===== src/rtl/frame_scanner.sv =====
// Raster-order frame reader: fetches width*height pixels from frame memory and streams them
// with coordinates and frame flags. Optional FRAME_SCANNER_LOOP_EN rescans the frame continuously.
module frame_scanner #(
  parameter int DATA_WIDTH_8  = 8,
  parameter int DATA_WIDTH_12 = 12,
  parameter int ADDR_WIDTH    = 20
) (
  input  logic                     clk_os,
  input  logic                     reset_os,
  input  logic                     start,
  input  logic [DATA_WIDTH_12-1:0] frame_src_width,
  input  logic [DATA_WIDTH_12-1:0] frame_src_height,
  output logic                     o_rd_en,
  output logic [ADDR_WIDTH-1:0]    o_rd_addr,
  input  logic [DATA_WIDTH_8-1:0]  rd_data,
  output logic [DATA_WIDTH_8-1:0]  o_pixel,
  output logic [DATA_WIDTH_12-1:0] o_xcoord,
  output logic [DATA_WIDTH_12-1:0] o_ycoord,
  output logic                     o_valid,
  input  logic                     i_ready,
  output logic                     o_sof,
  output logic                     o_eol,
  output logic                     o_eof,
  output logic                     o_busy,
  output logic                     o_done
);

  typedef enum logic [1:0] {IDLE, FETCH, DRAIN, DONE} state_t;

  typedef struct packed {
    logic [DATA_WIDTH_8-1:0]  pix;
    logic [DATA_WIDTH_12-1:0] x;
    logic [DATA_WIDTH_12-1:0] y;
  } ent_t;

  localparam logic [DATA_WIDTH_12-1:0] ONE = DATA_WIDTH_12'(1);

  state_t                   state, nxt;
  logic [DATA_WIDTH_12-1:0] w_q, h_q, rd_x, rd_y, rsp_x, rsp_y;
  logic [ADDR_WIDTH-1:0]    rd_addr;
  logic                     rsp_vld;
  ent_t                     buf_q [2];
  logic [1:0]               cnt;
  ent_t                     head, rsp_ent;
  logic                     accept, issue, last_rd, xfer, bypass, push, pop, last_xfer;

  assign accept    = (state == IDLE) && start && (frame_src_width != '0) && (frame_src_height != '0);
  // Buffered pixels plus the read still in flight may never exceed the two buffer slots.
  assign issue     = (state == FETCH) && ((cnt + {1'b0, rsp_vld}) < 2'd2);
  assign last_rd   = (rd_x == w_q - ONE) && (rd_y == h_q - ONE);
  assign rsp_ent   = '{pix: rd_data, x: rsp_x, y: rsp_y};

  // Returning read data bypasses the empty buffer so the first pixel appears one cycle after the read.
  always_comb begin
    head = '0;
    if (cnt != 2'd0)  head = buf_q[0];
    else if (rsp_vld) head = rsp_ent;
  end

  assign o_valid   = (cnt != 2'd0) || rsp_vld;
  assign o_pixel   = head.pix;
  assign o_xcoord  = head.x;
  assign o_ycoord  = head.y;
  assign o_sof     = o_valid && (head.x == '0) && (head.y == '0);
  assign o_eol     = o_valid && (head.x == w_q - ONE);
  assign o_eof     = o_eol && (head.y == h_q - ONE);
  assign o_rd_addr = rd_addr;

  assign xfer      = o_valid && i_ready;
  assign bypass    = (cnt == 2'd0) && rsp_vld && i_ready;
  assign push      = rsp_vld && !bypass;
  assign pop       = (cnt != 2'd0) && i_ready;
  assign last_xfer = xfer && o_eof;

  always_ff @(posedge clk_os or negedge reset_os) begin
    if (!reset_os) state <= IDLE;
    else           state <= nxt;
  end

  always_comb begin
    nxt = state;
    case (state)
      IDLE:  if (accept) nxt = FETCH;
      FETCH: if (issue && last_rd) nxt = DRAIN;
      DRAIN: if (last_xfer) nxt = DONE;
`ifdef FRAME_SCANNER_LOOP_EN
      DONE:  nxt = FETCH;
`else
      DONE:  nxt = IDLE;
`endif
      default: nxt = IDLE;
    endcase
  end

  always_comb begin
    o_busy  = (state != IDLE);
    o_done  = (state == DONE);
    o_rd_en = issue;
  end

  always_ff @(posedge clk_os or negedge reset_os) begin
    if (!reset_os) begin
      w_q      <= '0;
      h_q      <= '0;
      rd_x     <= '0;
      rd_y     <= '0;
      rd_addr  <= '0;
      rsp_x    <= '0;
      rsp_y    <= '0;
      rsp_vld  <= 1'b0;
      cnt      <= '0;
      buf_q[0] <= '0;
      buf_q[1] <= '0;
    end else begin
      rsp_vld <= issue;
      if (accept) begin
        w_q <= frame_src_width;
        h_q <= frame_src_height;
      end
      if (issue) begin
        rsp_x   <= rd_x;
        rsp_y   <= rd_y;
        rd_addr <= rd_addr + ADDR_WIDTH'(1);
        if (rd_x == w_q - ONE) begin
          rd_x <= '0;
          rd_y <= rd_y + ONE;
        end else begin
          rd_x <= rd_x + ONE;
        end
      end
      if (accept || state == DONE) begin
        rd_x    <= '0;
        rd_y    <= '0;
        rd_addr <= '0;
      end
      cnt <= cnt + {1'b0, push} - {1'b0, pop};
      if (pop) buf_q[0] <= buf_q[1];
      // Write position accounts for a same-cycle pop shifting the queue down.
      if (push) begin
        if (cnt == 2'd0 || (cnt == 2'd1 && pop)) buf_q[0] <= rsp_ent;
        else                                     buf_q[1] <= rsp_ent;
      end
    end
  end

endmodule


===== config.mk =====
export PLATFORM = ihp-sg13g2
export DESIGN_NAME = frame_scanner
export DESIGN_NICKNAME = d
export VERILOG_FILES = /design/src/rtl/frame_scanner.sv
export SDC_FILE = /design/constraint.sdc
export NUM_CORES = 1
export LEC_CHECK = 0
export BUFFER_PORTS_ARGS = -buffer_cell sg13g2_buf_1
export CORE_MARGIN = 20
export CORE_UTILIZATION = 32
export DETAILED_ROUTE_END_ITERATION = 8
export GPL_TIMING_DRIVEN = 1
export HOLD_SLACK_MARGIN = 0.08
export PLACE_DENSITY = 0.48
export SLEW_MARGIN = 0
export SYNTH_ARGS = -nofsm -noshare
export SYNTH_HDL_FRONTEND = slang
export SYNTH_SLANG_ARGS = --single-unit

===== constraint.sdc =====
create_clock -name clk_os -period 1.95 [get_ports clk_os]
set_input_delay 0.0975 -clock clk_os [delete_from_list [all_inputs] [get_ports clk_os]]
set_output_delay 0.0975 -clock clk_os [all_outputs]
set_load 0.005 [all_outputs]

==> results of run 1 <==
==> synth_stat cells <==
| cell type | instances |
|---|---|
| a221oi_1 | 8 |
| nand3b_1 | 4 |
| nor2_2 | 1 |
| o21ai_1 | 93 |
| dfrbpq_1 | 161 |
| or3_1 | 7 |
| nor3_1 | 27 |
| buf_1 | 76 |
| and3_1 | 5 |
| or4_1 | 2 |
| mux2_1 | 76 |
| inv_1 | 33 |
| nand4_1 | 20 |
| or2_1 | 11 |
| and4_1 | 6 |
| nor4_1 | 23 |
| buf_8 | 2 |
| a22oi_1 | 6 |
| inv_8 | 1 |
| nor2b_1 | 19 |
| buf_2 | 13 |
| xnor2_1 | 34 |
| a21o_1 | 4 |
| nor3_2 | 2 |
| xor2_1 | 27 |
| nand2_1 | 100 |
| nand3_1 | 21 |
| buf_4 | 11 |
| and2_1 | 54 |
| nor2_1 | 88 |
| a21oi_1 | 102 |
| nand2b_1 | 14 |
| nor4_2 | 5 |
==> metal layers <==
metal   global-route usage (%)  up-vias
Metal1                       -     4300
Metal2                    15.4     3545
Metal3                    11.9       97
Metal4                   0.232        0
Metal5                       0        -
==> worst paths after layout <==
check                                  to  slack, ns
max in group asynchronous         rd_x[6]       1.32
worst min-delay path              rd_y[1]       0.11
min in group clk_os               w_q[10]       0.15
worst max-delay path                o_eol      -0.12
worst min register to register  buf_q[15]       0.31
worst max register to register    rd_y[7]       0.11
==> cell families after synthesis <==
logic type | Yosys count
flip-flops | 161
buffers and inverters | 136
AO/OA/AOI/OAI | 213
AND/OR/NAND/NOR | 409
XOR/XNOR | 61
multiplexers | 76
==> state kept, by name (all words and copies together), names as in the netlist, 12 cells and up <==
| register | flops |
|---|---|
| o_rd_addr | 20 |
| h_q | 12 |
| w_q | 12 |
| rsp_x | 12 |
| buf_q | 64 |
| rsp_y | 12 |
| rd_x | 12 |
| rd_y | 12 |
==> cell type report <==
cell class	instances	area (sq um)	area share, %
Multi-Input combinational cell	759	8000	38.7
Sequential cell	161	7890	38.1
Timing Repair Buffer	338	3080	14.9
Clock buffer	49	1500	7.27
Inverter	34	200	0.965
Clock inverter	1	5.44	0.0263
==> worst max-delay path: stages (launching register included) <==
cell and delay (ns):
dfrbpq_2 0.18, or2_1 0.15, buf_8 0.10, buf_16 0.08, buf_16 0.07, o21ai_1 0.17, nand2_1 0.09, a221oi_1 0.15
nand3_1 0.11, nor4_2 0.20, nand2_2 0.11, buf_1 0.08, inv_1 0.03, buf_2 0.07
==> per-stage QoR <==
stage          hold WS [ns]  std cells  instance area, sq um  util [%]
3_5_place_dp          0.273       1213                 18000      34.6
4_1_cts               0.126       1333                 20500      39.6
5_1_grt               0.148       1342                 20700      39.8
6_report              0.113       1342                 20700      39.8
2_1_floorplan         0.193       1056                 16900         -
3_3_place_gp          0.270       1213                 18000      34.6
==> power by group through the flow <==
stage / Clock, mW / Combinational, mW / Sequential [mW]
after detailed placement: 0 / 4.98 / 6.80
after global placement: 0 / 4.95 / 6.80
after floorplan: 0 / 3.62 / 6.45
final: 3.56 / 5.54 / 6.75
after global routing: 3.76 / 6.17 / 6.88
after CTS: 3.62 / 5.50 / 6.77
==> timing repair <==
| action | in CTS | in global routing |
|---|---|---|
| endpoints found under the hold margin | 41 | 0 |
| setup buffers | 37 | 15 |
| gates resized for setup | 38 | 10 |
| hold buffers | 33 | 0 |
| pin swaps | 22 | 19 |
| endpoints found under the setup margin | 3 | 11 |
==> qor.yml, run 1 <==
internal_power_mw: 11.2
finalMaxSlewViolations: 0
hpwl_mm: 29.2
clock_power_share_pct: 22.5
power_density_mw_per_mm2: 766
dp_slack_ns: 0.0203
timing.final.crit_share_pct: 106
overflow: 0
n_antenna_cell: 0
fin_crit_ns: 2.07
numCtsBuffers: 49
core_area_sq_mm: 0.0519
fin_nets: 1379
drive_gt1_share_pct: 9.61
p_seq_share_pct: 42.6
yosysTopAreaCell: "dfrbpq_1"
synthTopCellsByArea: "dfrbpq_1 47%, mux2_1 8.2%, a21oi_1 5.5%"
drv_fanout: 1
drt_iter0_drc: 251
slew_headroom_pct: 83.2
vias: 7942
crit_path_end_kind: "output pin"
cts_tree: "built"
mostFrequentLayoutCell: "buf_1"
synth_comb_area_leader: "simple AND/OR/NAND/NOR gates"
finalSetupViolCount: 3
fin_tns_setup_ns: -0.237
num_io_pins: 95
route.detailed.drc: 0
failed_checks: "fanout limit, setup timing"
dieHeight_um: 270
final_cell_mix: "252 x buf_1, 158 x dfrbpq_1, 100 x a21oi_1"
via_per_inst: 5.92
grt_pass1_wl_mm: 57.2
synth-compound-area-share_pct: 11.9
worstSetupStartpointType: "flip-flop"
synth_xor_area_share_pct: 5.25
r2r-start: "w_q[1]"
dr.max_layer_used: "Metal4"
ant_nets: 0
clock_latency_ns: 0.38
grt_usage_pct: 6.79
synth_area_per_cell_sq_um: 16.0
syn_to_final_growth_pct: 22.7
drv_cap: 0
antenna_found_initial: 0
dieArea_sq_mm: 0.0726
ys_seq_area_share_pct: 46.8
worst-setup-path-type: "reg2out"
clock-sinks: 161
setup_ws_ns: -0.124
max_freq_mhz: 482
cellLeakagePower_nw: 2070
clk_path_buf_depth: 3
p_total_mw: 15.9
hold_class: "in2async"
synth_fp_nets: 1092
initial_core_util_pct: 32.5
required_ns: 1.85
root_buffer: "buf_8"
port_buffers: 94
synthesis.area_sq_mm: 0.0169
startpoint: "cnt[1]"
finalHoldViolCount: 0
tap_cells: 0
die_w_um: 270
crit_fanout: 7
grt_pass1_vias: 8234
clk_pin_slew_ns: 0.03
synth.distinct_cells: 33
core.rowCount: 60
switching_share_pct: 29.3
reg2reg_depth: 10
tightest_slew_ns: 0.422
peakVddDrop_mv: 10.2
metal2_length_mm: 18.7
wl_metal4_um: 803
fillCellCount: 3268
comb_power_share_pct: 34.9
synth-simple-area-share_pct: 21.5
synth-seq-cells: 161
cts_max_level: 5
yosys_warnings: 1
p_sw_mw: 4.64
drt_wl_total_mm: 37.4
grt_max_degree: 17
rsz0062_at_grt: "yes"
synth_top_area_share_pct: 46.8
wl_metal3_mm: 18.0
muxShareOfSynthArea_pct: 8.18
arrival_ns: 1.98
status: "finished, violations left"
gp_congestion: 0.527
synthCells: 1056
dr.pass1.iters: 4
finalClockSkew_ns: 0.0156
wl_per_cell_um: 27.9
No activity file was read; power rests on OpenSTA's default activity.
==> run 2: changes to the inputs <==
CORE_UTILIZATION = 30   (was 32)
PLACE_DENSITY = 0.45   (was 0.48)
clock period = 2.03 ns   (was 1.95 ns; I/O delays follow)
==> qor.yml, run 2 (synthesis results as in run 1) <==
via_per_inst: 6.02
wl_metal3_mm: 18.5
crit_chain: "or2_1 > buf_8 > buf_4 > nand2_1 > o21ai_1 > xor2_1 > mux2_1 > nor3_2 > nand4_1 > buf_2 > nor2_2 > buf_2"
dr.pass1.iters: 4
critical-path-slowest-cell: "dfrbpq_2"
antenna_found_initial: 0
drt_iter0_drc: 300
drv_fanout: 1
initial_core_util_pct: 30.9
crit_path_end_kind: "output pin"
finalClockSkew_ns: 0.00849
core_area_sq_mm: 0.0546
rsz0062_at_grt: "yes"
clk_pin_slew_ns: 0.03
finalSetupViolCount: 0
tap_cells: 0
metal2_length_mm: 19.7
mostFrequentLayoutCell: "buf_1"
peakVddDrop_mv: 25.4
ff_latch_area_sq_mm: 0.00789
drv_cap: 0
multi_input_area_sq_mm: 0.00798
core.rowCount: 61
route.detailed.drc: 0
drt_wl_total_mm: 38.7
final-instance-count-excl-fill: 1320
utilization_pct: 37.4
root_buffer: "buf_8"
fin_nets: 1357
syn_to_final_growth_pct: 21.0
largest_reg_flops: 64
max_freq_mhz: 501
status: "finished, violations left"
wl_metal4_um: 481
final_cell_mix: "245 x buf_1, 158 x dfrbpq_1, 100 x a21oi_1"
required_ns: 1.93
n_antenna_cell: 0
ant_nets: 0
worst-setup-path-type: "reg2out"
fin_crit_ns: 2.00
port_buffers: 94
num_io_pins: 95
grt_usage_pct: 6.62
dieArea_sq_mm: 0.0767
slowest_delay_ns: 0.19
fillCellCount: 3459
failed_checks: "fanout limit"
finalMaxSlewViolations: 0
cts_tree: "built"
cellLeakagePower_nw: 2250
wl_per_cell_um: 29.3
clk_path_buf_depth: 3
grt_pass1_vias: 8415
die_w_um: 277
overflow: 0
clock-sinks: 161
top_register: "buf_q"
cp_common_cell: "buf_2"
p_total_mw: 15.1
dieHeight_um: 277
clock_latency_ns: 0.38
grt_pass1_wl_mm: 59.1
hpwl_mm: 30.1
slew_headroom_pct: 78.9
cts_max_level: 5
tightest_slew_ns: 0.530
timing.final.crit_share_pct: 98.3
timing.hold.ws_ns: 0.117
finalHoldViolCount: 0
dp_cells: 1205
vias: 7947
hold_class: "in2reg"
worstSetupStartpointType: "flip-flop"
grt_max_degree: 17
power_density_mw_per_mm2: 739
drive_gt1_share_pct: 8.48
numCtsBuffers: 49
crit_fanout: 8
arrival_ns: 1.89
gp_congestion: 0.517
run 2: final cells by class:
class	instances	share of cell area [%]
multi-input combinational	759	39.1
sequential	161	38.7
timing repair buffer	316	13.8
clock buffer	49	7.37
inverter	34	0.970
clock inverter	1	0.0267
run 2: routing by layer:
metal   vias to the layer above  global-route usage (%)  part of all wire, %
Metal4                        0                       0                  1.2
Metal3                       83                    11.5                   48
Metal1                     4257                       -                    -
Metal2                     3607                    15.3                   51
Metal5                        -                       0                    0
run 2: worst max-delay path: cells and delay by family (launching register included):
family	cells	cell delay, ns
flops	1	0.19
mux	1	0.19
buf+inv	4	0.43
simple gates	5	0.45
xor+xnor	1	0.17
compound gates	1	0.09
run 2: what timing repair did:
item	4_1_cts	5_1_grt
setup buffers	22	10
gates resized for setup	37	9
endpoints found under the hold margin	42	0
pin swaps	18	19
setup endpoints to repair	4	8
hold buffers	33	0
run 2: power by group:
| part | switching (mW) | total, mW | internal, mW |
|---|---|---|---|
| clock | 1.10 | 3.44 | 2.34 |
| combinational | 2.70 | 5.09 | 2.39 |
| sequential | 0.665 | 6.54 | 5.87 |
run 2: path summary, 6_finish.rpt:
path,from,end,slack (ns),cells past startpoint
worst max-delay path,cnt[0],o_eof,0.03,12
worst min-delay path,start,state[0],0.12,5
worst max register to register,w_q[2],rd_y[7],0.12,9
worst min register to register,buf_q[19],buf_q[19],0.31,1
max in group asynchronous,reset_os,buf_q[13],1.24,4
min in group asynchronous,reset_os,rd_x[6],0.16,1
run 2: metrics by stage:
step / instance area (sq um) / setup WS, ns / setup TNS [ns]
2_1_floorplan: 16900 / 0.328 / 0
3_3_place_gp: 17900 / -0.0601 / -0.122
3_5_place_dp: 17900 / -0.0684 / -0.123
4_1_cts: 20300 / -0.0157 / -0.0157
5_1_grt: 20400 / -0.119 / -0.326
6_report: 20400 / 0.0340 / 0
==> run 3: changes to the inputs <==
MAX_ROUTING_LAYER = Metal4   (was unset)
==> qor.yml, run 3 (synthesis results as in run 1) <==
grt_pass1_vias: 8479
peakVddDrop_mv: 25.4
clk_path_buf_depth: 3
ff_latch_area_sq_mm: 0.00789
final_cell_mix: "243 x buf_1, 158 x dfrbpq_1, 100 x a21oi_1"
reg2reg_depth: 9
hold_end: "state[0]"
max_freq_mhz: 501
cts_max_level: 5
finalHoldViolCount: 0
grt_usage_pct: 9.15
grt_pass1_wl_mm: 59.2
hold_class: "in2reg"
drt_wl_total_mm: 38.6
reg2reg_slack_ns: 0.11
hpwl_mm: 30.1
core.rowCount: 61
min_path_cells: 5
fin_crit_ns: 2.00
required_ns: 1.93
antenna_found_initial: 0
status: "finished, violations left"
top_register: "buf_q"
clock_latency_ns: 0.38
utilization_pct: 37.4
die_w_um: 277
clock_power_share_pct: 22.9
mostFrequentLayoutCell: "buf_1"
rsz0062_at_grt: "yes"
switching_share_pct: 29.5
dr.pass1.iters: 4
root_buffer: "buf_8"
worstSetupStartpointType: "flip-flop"
internal_power_mw: 10.6
timing.hold.ws_ns: 0.124
cts_tree: "built"
dieHeight_um: 277
comb_power_share_pct: 33.7
numCtsBuffers: 49
wl_per_cell_um: 29.3
tightest_slew_ns: 0.489
finalMaxSlewViolations: 0
drt_iter0_drc: 283
drv_fanout: 1
arrival_ns: 1.89
fin_nets: 1355
power_density_mw_per_mm2: 738
finalSetupViolCount: 0
drv_cap: 0
p_sw_mw: 4.45
initial_core_util_pct: 30.9
timing.final.crit_share_pct: 98.3
overflow: 0
slew_headroom_pct: 80.5
gp_congestion: 0.642
r2r_end: "rd_y[7]"
grt_max_degree: 17
core_area_sq_mm: 0.0546
largest_reg_flops: 64
dieArea_sq_mm: 0.0767
crit_path_end_kind: "output pin"
vias: 7967
multi_input_area_sq_mm: 0.00798
worst-setup-path-type: "reg2out"
num_io_pins: 95
n_antenna_cell: 0
clock-sinks: 161
tap_cells: 0
crit_fanout: 5
drive_gt1_share_pct: 8.50
r2r-start: "w_q[3]"
min_from: "start"
route.detailed.drc: 0
syn_to_final_growth_pct: 20.9
via_per_inst: 6.04
fillCellCount: 3461
clk_pin_slew_ns: 0.03
finalClockSkew_ns: 0.0102
p_seq_share_pct: 43.5
port_buffers: 94
failed_checks: "fanout limit"
ant_nets: 0
cellLeakagePower_nw: 2250
run 3: cell count changes in the layout (fill, tap and decap cells not counted):
cell and delta:
buf_1 -2
run 3: area by class of cell:
class	instances	area share, %
Timing Repair Buffer	314	13.8
Sequential cell	161	38.7
Clock buffer	49	7.38
Inverter	34	0.970
Multi-Input combinational cell	759	39.1
Clock inverter	1	0.0267
run 3: power by group through the flow:
stage	Sequential (mW)	Clock [mW]	Combinational, mW
6_report	6.54	3.44	5.06
5_1_grt	6.67	3.64	5.66
4_1_cts	6.56	3.50	5.03
3_5_place_dp	6.60	0	4.64
3_3_place_gp	6.59	0	4.63
2_1_floorplan	6.20	0	3.47
run 3: metal layers:
| metal | wire length, um | global-route usage (%) | vias up |
|---|---|---|---|
| Metal1 | - | - | 4248 |
| Metal2 | 19400 | 15.3 | 3615 |
| Metal3 | 18500 | 11.5 | 104 |
| Metal4 | 733 | 0 | 0 |
| Metal5 | 0 | - | - |
run 3: worst max path at each step:
stage,endpoint,from
CTS,o_eol,cnt[1]
global route,o_eol,cnt[0]
global placement,state[0],cnt[0]
detailed placement,state[0],cnt[0]
floorplan,rd_y[7],w_q[4]
finish,o_eol,cnt[0]
run 3: critical path, cell delays in order, from the launching register on:
cell,delay (ns)
dfrbpq_2,0.19
or2_1,0.15
buf_8,0.10
buf_16,0.07
o21ai_1,0.16
xor2_1,0.12
a221oi_1,0.15
nand3_1,0.12
nor4_2,0.19
nand2_2,0.09
buf_1,0.08
inv_1,0.03
buf_2,0.08
run 3: through the flow:
step | power [mW] | cell area (sq um) | TNS (ns) | setup slack [ns] | std cells
2_1_floorplan | 9.67 | 16900 | 0 | 0.328 | 1056
3_3_place_gp | 11.2 | 17900 | -0.122 | -0.0601 | 1205
3_5_place_dp | 11.2 | 17900 | -0.123 | -0.0684 | 1205
4_1_cts | 15.1 | 20300 | -0.0157 | -0.0157 | 1310
5_1_grt | 16.0 | 20400 | -0.342 | -0.119 | 1318
6_report | 15.0 | 20400 | 0 | 0.0347 | 1318
run 3: what timing repair did:
action	in CTS	in global routing
endpoints found under the hold margin	42	0
hold buffers	33	0
gates resized for setup	37	9
pin swaps	18	18
setup buffers	22	8
setup endpoints to repair	4	9
